`config.mk`:
```
export PLATFORM = asap7
export DESIGN_NAME = mem_port_arbiter
export DESIGN_NICKNAME = d
export VERILOG_FILES = /design/src/rtl/mem_arb_pkg.sv /design/src/rtl/mem_port_arbiter.sv
export SDC_FILE = /design/constraint.sdc
export NUM_CORES = 1
export LEC_CHECK = 0
export BUFFER_PORTS_ARGS = -buffer_cell BUFx2_ASAP7_75t_R
export CAP_MARGIN = 20
export CORE_UTILIZATION = 40
export CORNER = BC
export CTS_BUF_LIST = BUFx8_ASAP7_75t_R
export DETAILED_ROUTE_END_ITERATION = 6
export PLACE_DENSITY = 0.82
export SYNTH_ARGS = -nofsm -noshare
export SYNTH_HDL_FRONTEND = slang
export SYNTH_SLANG_ARGS = --single-unit
export TNS_END_PERCENT = 1
```
`constraint.sdc`:
```
# times in ps, capacitances in fF
create_clock -name CLOCK -period 190 [get_ports CLOCK]
set_input_delay 19 -clock CLOCK [delete_from_list [all_inputs] [get_ports CLOCK]]
set_output_delay 19 -clock CLOCK [all_outputs]
set_load 2 [all_outputs]
```
`src/rtl/mem_arb_pkg.sv`:
```
// Shared types and constants for the unified-memory port arbiter.
// Latency: n/a (declarations only).
// Backpressure: n/a.
package mem_arb_pkg;

  localparam int ADDR_W = 64;
  localparam int DATA_W = 64;
  localparam int INSN_W = 32;

  // Memory is 8-byte word addressed; the low three address bits never reach it.
  localparam logic [ADDR_W-1:0] WORD_ALIGN_MASK = ~64'h7;

  typedef enum logic [1:0] {
    IDLE = 2'd0,
    BUSY = 2'd1,
    RESP = 2'd2
  } arb_state_e;

endpackage

```
`src/rtl/mem_port_arbiter.sv`:
```
// Arbitrates CPU fetch and data ports onto one single-port memory, steering read data back.
// Latency: 3 cycles minimum per access (grant, memory wait >= 1, ready pulse), all outputs registered.
// Backpressure: requesters hold until their one-cycle ready; memory stalls by withholding m_ack indefinitely.
module mem_port_arbiter
  import mem_arb_pkg::*;
#(
  parameter int STARVE_MAX = 4
) (
  input  logic              CLOCK,
  input  logic              RESET,
  input  logic              if_req,
  input  logic [ADDR_W-1:0] if_addr,
  output logic [INSN_W-1:0] if_rdata,
  output logic              if_ready,
  input  logic              d_req,
  input  logic              d_we,
  input  logic [ADDR_W-1:0] d_addr,
  input  logic [DATA_W-1:0] d_wdata,
  output logic [DATA_W-1:0] d_rdata,
  output logic              d_ready,
  output logic              m_req,
  output logic              m_we,
  output logic [ADDR_W-1:0] m_addr,
  output logic [DATA_W-1:0] m_wdata,
  input  logic              m_ack,
  input  logic [DATA_W-1:0] m_rdata
);

  localparam int SW = $clog2(STARVE_MAX + 1);
  localparam logic [SW-1:0] STARVE_LIM = SW'(STARVE_MAX);

  arb_state_e        state_q, state_d;
  logic [SW-1:0]     starve_q, starve_d;
  logic              grant_if_q, grant_if_d;   // 1 = fetch owns the in-flight access
  logic              sel_hi_q, sel_hi_d;       // fetch wants upper half of the word
  logic              m_req_q, m_req_d;
  logic              m_we_q, m_we_d;
  logic [ADDR_W-1:0] m_addr_q, m_addr_d;
  logic [DATA_W-1:0] m_wdata_q, m_wdata_d;
  logic [INSN_W-1:0] if_rdata_q, if_rdata_d;
  logic [DATA_W-1:0] d_rdata_q, d_rdata_d;
  logic              if_ready_q, if_ready_d;
  logic              d_ready_q, d_ready_d;
  logic              fetch_win;

  // State and output registers; reset abandons any in-flight access without a ready pulse.
  always_ff @(posedge CLOCK) begin
    if (!RESET) begin
      state_q    <= IDLE;
      starve_q   <= '0;
      grant_if_q <= 1'b0;
      sel_hi_q   <= 1'b0;
      m_req_q    <= 1'b0;
      m_we_q     <= 1'b0;
      m_addr_q   <= '0;
      m_wdata_q  <= '0;
      if_rdata_q <= '0;
      d_rdata_q  <= '0;
      if_ready_q <= 1'b0;
      d_ready_q  <= 1'b0;
    end else begin
      state_q    <= state_d;
      starve_q   <= starve_d;
      grant_if_q <= grant_if_d;
      sel_hi_q   <= sel_hi_d;
      m_req_q    <= m_req_d;
      m_we_q     <= m_we_d;
      m_addr_q   <= m_addr_d;
      m_wdata_q  <= m_wdata_d;
      if_rdata_q <= if_rdata_d;
      d_rdata_q  <= d_rdata_d;
      if_ready_q <= if_ready_d;
      d_ready_q  <= d_ready_d;
    end
  end

  // Next-state: grant in IDLE, hold the handshake in BUSY, single ready pulse in RESP.
  always_comb begin
    state_d    = state_q;
    starve_d   = starve_q;
    grant_if_d = grant_if_q;
    sel_hi_d   = sel_hi_q;
    m_req_d    = m_req_q;
    m_we_d     = m_we_q;
    m_addr_d   = m_addr_q;
    m_wdata_d  = m_wdata_q;
    if_rdata_d = if_rdata_q;
    d_rdata_d  = d_rdata_q;
    if_ready_d = 1'b0;
    d_ready_d  = 1'b0;
    fetch_win  = 1'b0;

    case (state_q)
      IDLE: begin
        if (if_req || d_req) begin
          // Data normally wins a tie; a fetch that has lost STARVE_MAX ties in a row goes first.
          fetch_win  = if_req && (!d_req || (starve_q == STARVE_LIM));
          grant_if_d = fetch_win;
          m_req_d    = 1'b1;
          state_d    = BUSY;
          if (fetch_win) begin
            m_we_d   = 1'b0;
            m_addr_d = if_addr & WORD_ALIGN_MASK;
            sel_hi_d = if_addr[2];
            starve_d = '0;
          end else begin
            m_we_d    = d_we;
            m_addr_d  = d_addr & WORD_ALIGN_MASK;
            m_wdata_d = d_wdata;
            if (if_req && (starve_q != STARVE_LIM)) begin
              starve_d = starve_q + 1'b1;
            end
          end
        end
      end
      BUSY: begin
        if (m_ack) begin
          m_req_d = 1'b0;
          state_d = RESP;
          if (grant_if_q) begin
            if_rdata_d = sel_hi_q ? m_rdata[63:32] : m_rdata[31:0];
            if_ready_d = 1'b1;
          end else begin
            if (!m_we_q) begin
              d_rdata_d = m_rdata;
            end
            d_ready_d = 1'b1;
          end
        end
      end
      RESP: begin
        state_d = IDLE;
      end
      default: begin
        state_d = IDLE;
      end
    endcase
  end

  assign m_req    = m_req_q;
  assign m_we     = m_we_q;
  assign m_addr   = m_addr_q;
  assign m_wdata  = m_wdata_q;
  assign if_rdata = if_rdata_q;
  assign d_rdata  = d_rdata_q;
  assign if_ready = if_ready_q;
  assign d_ready  = d_ready_q;

endmodule

```
==> results.tsv, run 1 <==
stage	metric	value	unit
run_status	outcome	finished with violations	
run_status	failing checks	negative hold slack, negative setup slack	
die	row count	70	
placement	Post-DP HPWL	2960	µm
yosys	Netlist cell types	30	
worst_setup_path	FF-to-FF End	m_addr[39]	
worst_setup_path	crit-path max FO	154	
detailed_routing	initial DRC count	367	
global_routing	global-route wire length before repair	7020	µm
timing	Final Setup Violations	12	
cts	Clock H-tree levels	1	
job	Max-Cap Viols	0	
detailed_routing	Routed WL	5320	µm
final_layout	Final nets	2418	
detailed_routing	WL/cell	2.30	µm
timing	Final Hold Slack	-0.172	ps
global_routing	via count of the first global-routing pass	13800	
yosys	Ys Warns	1	
worst_setup_path	CP Data Required Time	248	ps
power_and_ir_drop	Pwr per Cell Area	21400	mW/mm²
die	Horiz. Die Dim	21.1	µm
worst_setup_path	R2R Setup Slk	-5	ps
power_and_ir_drop	Peak VDD IR	6.59	mV
worst_setup_path	CP Depth	5	
worst_setup_path	CP arrival	261	ps
hold_path	hold depth	4	
worst_setup_path	worst-path cell chain	BUFx2 > BUFx3 > BUFx24 > OA211x2 > BUFx2	
cts	root buf cell	BUFx8	
die	Vert. Die Dim	21.1	µm
worst_setup_path	CP max stage delay	86	ps
timing	RSZ-0062 raised after global routing	yes	
placement	Placed Area	183	µm²
final_layout	final core occ	63.9	%
yosys	#FFs+latches synth	232	
final_layout	post-route cell area	229	µm²
detailed_routing	DR vias/cell	6.68	
timing	Rel. slew slack	11.0	%
final_layout	fraction of final layout cells sized beyond drive strength 1	67.8	%
cts	Reg clk slew, reported paths	12	ps
placement	gpl congestion	0.581	
timing	Worst Max-Slew Pin Slew	285	ps
yosys	Area contributors post-synth	DFFHQNx1, OA211x2, INVx1	
power_and_ir_drop	Static Leak	147	nW
timing	final clock skew	3.82	ps
hold_path	HP Start	if_addr[61]	
yosys	Post-Synthesis Cells	1141	
timing	Setup WS post-layout	-13.7	ps
worst_setup_path	Register-to-Register Path Depth	6	
global_routing	pin count of the biggest net entering global routing	155	
yosys	largest area contributor in the netlist	DFFHQNx1	
detailed_routing	detailed-router iteration count before antenna repair	4	
timing	Max Fclk	4910	MHz
yosys	asr flop ratio synth	0	%
final_layout	commonest cells after routing, fill and taps aside	BUFx2, INVx1, DFFHQNx1, OA211x2, NAND2x1	
placement	IO Port Bufs	481	
timing	Slew Viols, Final	0	
worst_setup_path	WP buf/inv	4	
worst_setup_path	crit start category	input pin	
hold_path	Hold Crit Endpoint	m_addr[61]	
hold_path	hold crit path type	in -> reg	
worst_setup_path	CP delay by family, top	compound AO/OA/AOI/OAI gates	
yosys	register area share after synthesis	46.4	%
final_layout	Area growth syn-to-layout	57.5	%
cts	CTS tree	built	
die	num ports	490	
power_and_ir_drop	total chip power	4.90	mW
worst_setup_path	Worst Setup End Kind	register	
cts	CTS Sinks	232	
timing	period utilisation layout	107	%
detailed_routing	routed via count	15400	
cts	CTS Buf Count	27	
timing	crit path time final	204	ps
worst_setup_path	Critical Path Most Common Cell	BUFx2	
global_routing	total grt overflow	0	
detailed_routing	ANT nets after route	0	
worst_setup_path	Reg-to-Reg Start	state_q[0]	
cts	clk buf depth	3	
die	full die area	445	µm²
cts	clock latency on the worst-skew pair	63	ps
yosys	Primary FF master, synth	DFFHQNx1	
die	initial core utilization	40.6	%
yosys	top-area cell type share of the netlist area	46.4	%
placement	number of instances in the placed design	1718	
final_layout	Ant. Diodes	0	
yosys	area of the mapped netlist	146	µm²
worst_setup_path	CP Class	in -> reg	
detailed_routing	# DRC	0	
yosys	Syn Area/Cell	0.128	µm²
worst_setup_path	Slowest-stage cell, CP	OA211x2	
final_layout	Filler Cell Count	1360	
global_routing	GRT Overall Usage	12.2	%
die	Core Region	359	µm²
final_layout	post-route insts no fill	2313	
timing	endpoints failing hold	1	
final_layout	commonest non-fill, non-tap cell in the layout	BUFx2	
-- Yosys cell counts (2+ instances only) --
cell type / n
INVx1: 234
DFFHQNx1: 232
OA211x2: 163
NAND2x1: 100
AND2x2: 69
OR2x2: 66
BUFx2: 62
OA21x2: 39
AO32x1: 34
AO21x1: 33
NOR2x1: 33
AO221x2: 20
BUFx6f: 14
BUFx3: 13
AO221x1: 7
AND3x1: 6
AND4x1: 2
BUFx4f: 2
-- metrics by stage --
step | hold slack [ps] | setup WS [ps] | TNS (ps)
after floorplan | 24.9 | 8.56 | 0
after global placement | 36.6 | 4.50 | 0
after detailed placement | 36.8 | 2.39 | 0
after CTS | -31.4 | 2.51 | 0
after global routing | -3.02 | -5.46 | -29.5
final | -0.172 | -13.7 | -43.4
-- cell type report --
type	instances	area (µm²)	area share (%)
well taps	140	4.08	1.78
multi-input cells	583	59.9	26.1
tie cells	3	0.131	0.0572
clock buffers	32	5.60	2.44
inverters	234	10.2	4.46
flip-flops and latches	232	67.7	29.5
clock inverters	14	0.685	0.299
repair buffers	1075	81.2	35.4
-- worst max-delay path by stage --
stage               startpoint          end  slack, ps
floorplan           state_q[1]   m_addr[16]          9
global placement    state_q[0]  d_rdata[48]          5
detailed placement  state_q[0]  d_rdata[47]          2
CTS                 state_q[0]  d_rdata[61]          3
global route        state_q[0]   m_addr[39]         -5
finish                   RESET  d_rdata[44]        -14
-- cells by family (layout without fill, tap and decap cells) --
| group | after synthesis | count (layout) | synth area share (%) |
|---|---|---|---|
| compound gates | 302 | 302 | 24.0 |
| buf+inv | 325 | 1355 | 12.5 |
| flops | 232 | 232 | 46.4 |
| other cells | 1 | 3 | 0.0300 |
| simple gates | 281 | 281 | 17.0 |
-- per-layer routing --
metal,global-route usage [%],wire length [µm]
M5,4.76,406
M2,24.8,1560
M6,0,0
M7,0,0
M4,5.57,810
M3,24.7,2550
-- tightest hold or removal path: stages --
cell    delay (ps)
BUFx2           11
AO32x1          15
OA21x2          17
BUFx2           13
-- sequential cells by signal (all words and copies together) (netlist names) --
signal      cells
d_rdata        64
d_ready         1
grant_if_q      1
if_rdata       32
if_ready        1
m_addr         61
m_req           1
m_wdata        64
m_we            1
sel_hi_q        1
starve_q        3
state_q         2
-- where the power goes --
part / switching (mW) / total (mW) / internal (mW)
clock: 0.681 / 1.46 / 0.775
combinational: 0.570 / 1.31 / 0.744
sequential: 0.0798 / 2.13 / 2.05
-- repair_timing --
| item | in CTS | in global routing |
|---|---|---|
| hold buffers | 354 | 193 |
| setup endpoints to repair | 0 | 32 |
| setup buffers | 0 | 2 |
| gates resized for setup | 0 | 3 |
| endpoints found under the hold margin | 230 | 105 |
Power figures use the tool's default switching activity.
==> run 2, diff against run 1 <==
CELL_PAD_IN_SITES_DETAIL_PLACEMENT = 0   (was default)
CELL_PAD_IN_SITES_GLOBAL_PLACEMENT = 2   (was default)
CORE_UTILIZATION = 27   (was 40)
PLACE_DENSITY = 0.89   (was 0.82)
==> run 2 against run 1 <==
Net effect:
- the flow now finishes without violations
- die area is 43% higher
- register-to-register slack better by 7 ps
- clock-buffer cell count is 3 higher
- flip-flop and latch count stayed put
- final cell count is 3.6% higher
- maximum frequency is 7.8% higher
- power is 0.92% higher
- sequential share of layout area is 0.60 points lower
- clock power is 4% higher
- setup slack better by 15 ps
- global-route usage is 3.9 points lower
- sequential power hardly changed
- critical path type is now reg -> reg
- critical endpoint is now m_addr[11]
- highest routed layer unchanged
==> results.tsv, run 2 (same netlist as run 1, synthesis figures left out) <==
stage	metric	value	unit
run_status	outcome	finished, final reports clean	
global_routing	total grt overflow	0	
cts	CTS tree	built	
final_layout	fraction of final layout cells sized beyond drive strength 1	68.6	%
final_layout	Ant. Diodes	0	
worst_setup_path	worst-path cell chain	AND3x1 > OA31x2 > BUFx6f > AND2x2 > OA21x2	
cts	CTS Sinks	232	
worst_setup_path	CP Class	reg -> reg	
timing	Rel. slew slack	9.36	%
worst_setup_path	Slowest-stage cell, CP	DFFHQNx2	
final_layout	Sequential cell area	67.7	µm²
job	Max-Cap Viols	0	
final_layout	Final nets	2473	
timing	endpoints failing hold	0	
timing	Final Setup Violations	0	
cts	clock latency on the worst-skew pair	63	ps
die	Horiz. Die Dim	25.2	µm
final_layout	commonest non-fill, non-tap cell in the layout	BUFx2	
final_layout	Area growth syn-to-layout	60.7	%
worst_setup_path	WP buf/inv	1	
detailed_routing	ANT nets after route	0	
die	Core Region	532	µm²
detailed_routing	detailed-router iteration count before antenna repair	4	
detailed_routing	routed via count	14900	
die	row count	85	
worst_setup_path	CP Data Required Time	245	ps
final_layout	Filler Cell Count	2428	
detailed_routing	Routed WL	4910	µm
global_routing	via count of the first global-routing pass	13400	
worst_setup_path	CP max stage delay	51	ps
timing	crit path time final	189	ps
detailed_routing	DR vias/cell	6.21	
worst_setup_path	Worst Setup End Kind	register	
worst_setup_path	CP delay by family, top	flip-flops	
timing	Setup WS post-layout	1.11	ps
power_and_ir_drop	Pwr per Cell Area	21100	mW/mm²
timing	Max Fclk	5290	MHz
timing	Worst Max-Slew Pin Slew	290	ps
global_routing	pin count of the biggest net entering global routing	124	
global_routing	GRT Overall Usage	8.36	%
die	num ports	490	
placement	Post-DP HPWL	3240	µm
die	full die area	636	µm²
final_layout	area of the multi-input gates	59.9	µm²
final_layout	commonest cells after routing, fill and taps aside	BUFx2, INVx1, DFFHQNx1, OA211x2, NAND2x1	
worst_setup_path	crit-path max FO	28	
detailed_routing	WL/cell	2.05	µm
power_and_ir_drop	Peak VDD IR	6.03	mV
cts	Reg clk slew, reported paths	11	ps
die	Vert. Die Dim	25.2	µm
cts	clk buf depth	3	
hold_path	hold crit path type	in -> reg	
detailed_routing	initial DRC count	259	
timing	final clock skew	3.46	ps
global_routing	global-route wire length before repair	6970	µm
detailed_routing	# DRC	0	
placement	IO Port Bufs	481	
timing	Final Hold Slack	2.45	ps
power_and_ir_drop	Static Leak	149	nW
cts	Clock H-tree levels	1	
final_layout	post-route insts no fill	2397	
worst_setup_path	crit start category	register	
cts	root buf cell	BUFx8	
timing	period utilisation layout	99.4	%
power_and_ir_drop	total chip power	4.95	mW
die	initial core utilization	27.4	%
timing	Slew Viols, Final	0	
timing	RSZ-0062 raised after global routing	yes	
placement	pre-CTS setup slack	-1.42	ps
final_layout	final core occ	44.0	%
placement	gpl congestion	0.563	
worst_setup_path	CP arrival	244	ps
cts	CTS Buf Count	29	
placement	number of instances in the placed design	1751	
==> run 2: report_power, final <==
part | total (mW) | switching [mW] | internal, mW
combinational | 1.30 | 0.549 | 0.750
clock | 1.52 | 0.677 | 0.841
sequential | 2.13 | 0.0756 | 2.06
total | 4.95 | 1.30 | 3.65
==> run 2: metal layers <==
layer	track usage, %	vias up	wire, µm
M6	0	0	0
M4	4.35	323	619
M3	16.0	1151	2270
M5	3.30	0	316
M2	17.5	7546	1700
M7	0	-	0
M1	-	5856	-
==> run 2: timing repair <==
action	4_1_cts	5_1_grt
setup endpoints to repair	0	87
resized for setup	0	4
hold buffers	360	239
setup buffers	0	0
hold endpoints to repair	229	124
==> run 2: area by class of cell <==
| cell class | instances | area share [%] |
|---|---|---|
| clock buffer | 35 | 2.62 |
| tie | 3 | 0.0560 |
| timing repair buffer | 1128 | 36.1 |
| multi-input combinational | 583 | 25.6 |
| inverter | 234 | 4.37 |
| sequential | 232 | 28.9 |
| tap | 170 | 2.12 |
| clock inverter | 12 | 0.237 |
==> run 2: per-stage QoR <==
step,setup TNS [ps],area [µm²]
6_report,0,234
5_1_grt,-47.4,234
4_1_cts,0,217
3_5_place_dp,-6.78,184
3_3_place_gp,-0.213,184
2_1_floorplan,0,146
==> run 2: final timing paths <==
kind               start           to  slack [ps]  depth (start not counted)
max           state_q[0]   m_addr[11]           1                          5
min reg2reg   grant_if_q      d_ready          48                          2
min          m_rdata[28]  d_rdata[28]           2                          4
max reg2reg   state_q[0]   m_addr[11]           1                          5
==> run 2: worst min-delay path: stages <==
cell     delay, ps
BUFx2           11
BUFx2           13
BUFx2           13
OA211x2         21
==> run 3, diff against run 2 <==
ABC_AREA = 0   (was default)
SETUP_SLACK_MARGIN = 30.0   (was default)
==> run 3 against run 2 <==
Net effect:
- maximum frequency rose by 3.1%
- largest cell class unchanged
- die area did not move
- worst hold slack improved by 1.5 ps
- final cell count fell by 0.17%
- final area rose by 0.24%
- clock skew fell by 0.055 ps
- combinational power barely moved
- critical endpoint is now d_rdata[17]
==> results.tsv, run 3 (same netlist as run 1, synthesis figures left out) <==
stage	metric	value	unit
placement	Post-DP HPWL	3230	µm
die	num ports	490	
power_and_ir_drop	net switching power	1.30	mW
detailed_routing	initial DRC count	303	
timing	endpoints failing hold	0	
detailed_routing	DR vias/cell	6.25	
final_layout	area of the multi-input gates	60.1	µm²
worst_setup_path	CP arrival	238	ps
final_layout	fraction of final layout cells sized beyond drive strength 1	68.9	%
global_routing	pin count of the biggest net entering global routing	96	
power_and_ir_drop	Pwr per Cell Area	20800	mW/mm²
timing	final clock skew	3.41	ps
power_and_ir_drop	Sequential Power Share	43.6	%
detailed_routing	routed via count	15000	
die	Core Region	532	µm²
global_routing	total grt overflow	0	
final_layout	post-route cell area	235	µm²
worst_setup_path	Worst Setup End Kind	register	
die	Horiz. Die Dim	25.2	µm
global_routing	GRT Overall Usage	8.40	%
cts	Clock H-tree levels	1	
worst_setup_path	crit-path max FO	7	
timing	period utilisation layout	96.4	%
detailed_routing	ANT nets after route	0	
detailed_routing	detailed-router iteration count before antenna repair	4	
worst_setup_path	CP Class	reg -> reg	
cts	clock latency on the worst-skew pair	64	ps
detailed_routing	# DRC	0	
timing	Max Fclk	5460	MHz
cts	root buf cell	BUFx8	
die	row count	85	
power_and_ir_drop	Int Power	3.58	mW
die	full die area	636	µm²
worst_setup_path	CP Data Required Time	245	ps
hold_path	hold crit path type	in -> reg	
final_layout	post-route insts no fill	2393	
timing	Worst Max-Slew Pin Slew	127	ps
final_layout	commonest non-fill, non-tap cell in the layout	BUFx2	
cts	clk buf depth	3	
power_and_ir_drop	Static Leak	151	nW
cts	CTS Sinks	232	
power_and_ir_drop	Peak VDD IR	5.61	mV
job	Max-Cap Viols	0	
final_layout	Sequential cell area	67.7	µm²
die	initial core utilization	27.4	%
placement	Placed Area	183	µm²
cts	CTS Buf Count	28	
power_and_ir_drop	Gate power share	26.9	%
worst_setup_path	Register-to-Register Path Depth	6	
cts	Reg clk slew, reported paths	12	ps
timing	Slew Viols, Final	0	
placement	IO Port Bufs	481	
timing	crit path time final	183	ps
die	Vert. Die Dim	25.2	µm
hold_path	hold depth	4	
global_routing	via count of the first global-routing pass	13300	
placement	gpl congestion	0.573	
final_layout	Ant. Diodes	0	
worst_setup_path	crit start category	register	
timing	Rel. slew slack	60.2	%
timing	RSZ-0062 raised after global routing	yes	
final_layout	commonest cells after routing, fill and taps aside	BUFx2, INVx1, DFFHQNx1, OA211x2, NAND2x1	
detailed_routing	WL/cell	2.10	µm
timing	Final Setup Violations	0	
global_routing	global-route wire length before repair	6960	µm
detailed_routing	Routed WL	5020	µm
final_layout	Final nets	2472	
power_and_ir_drop	Switching Share	26.7	%
final_layout	Filler Cell Count	2397	
run_status	outcome	finished, final reports clean	
placement	number of instances in the placed design	1748	
final_layout	Area growth syn-to-layout	61.1	%
cts	CTS tree	built	
power_and_ir_drop	clock group share of total power	29.5	%
[run 3: cell count changes in the layout (fill, tap and decap cells not counted), sizes merged]
cell  previous run  this run
BUF           1163      1160
INV            246       245
[run 3: power by group through the flow]
stage	clock, mW	sequential (mW)	combinational [mW]
2_1_floorplan	0	2.17	0.665
3_3_place_gp	0	2.18	1.00
3_5_place_dp	0	2.18	1.01
4_1_cts	1.46	2.13	1.18
5_1_grt	1.52	2.14	1.37
6_report	1.44	2.13	1.31
[run 3: repair_timing]
action / in CTS / in global routing
setup buffers: 1 / 3
pin swaps: 0 / 1
hold buffers: 359 / 231
cloned: 0 / 8
hold endpoints to repair: 230 / 117
gates resized for setup: 2 / 21
setup endpoints to repair: 221 / 228
[run 3: worst max-delay path, stage by stage, from the launching register on]
cell and delay, ps:
DFFHQNx1 42, INVx1 10, OR5x2 48, BUFx12f 18, BUFx12f 19, NAND2x1 7
OA211x2 20
[run 3: cell type report]
type,count,area share (%)
sequential,232,28.8
tap,170,2.11
multi-input combinational,583,25.6
timing repair buffer,1128,36.4
clock inverter,11,0.211
tie,3,0.0559
inverter,234,4.37
clock buffer,32,2.39
[run 3: routing by layer]
layer	track usage [%]	vias up	wire, µm
M1	-	5851	-
M2	18.1	7646	1780
M3	16.0	1125	2330
M4	3.89	334	596
M5	3.21	2	313
M6	0	0	0
M7	0	-	0
[run 3: stage by stage]
stage	power, mW	setup WS [ps]	hold slack (ps)	utilization [%]	setup TNS (ps)
floorplan	2.84	16.2	24.9	-	0
global placement	3.19	-0.0459	36.5	34.5	-0.0746
detailed placement	3.19	-0.481	36.8	34.5	-0.796
CTS	4.77	11.4	-35.1	40.6	0
global route	5.03	0.998	0.0786	44.1	0
finish	4.89	6.87	3.92	44.1	0
[run 3: worst paths after layout]
check	to	slack (ps)	startpoint
max	d_rdata[17]	7	grant_if_q
min reg2reg	d_ready	40	grant_if_q
min	d_rdata[29]	4	m_rdata[29]
max reg2reg	d_rdata[17]	7	grant_if_q
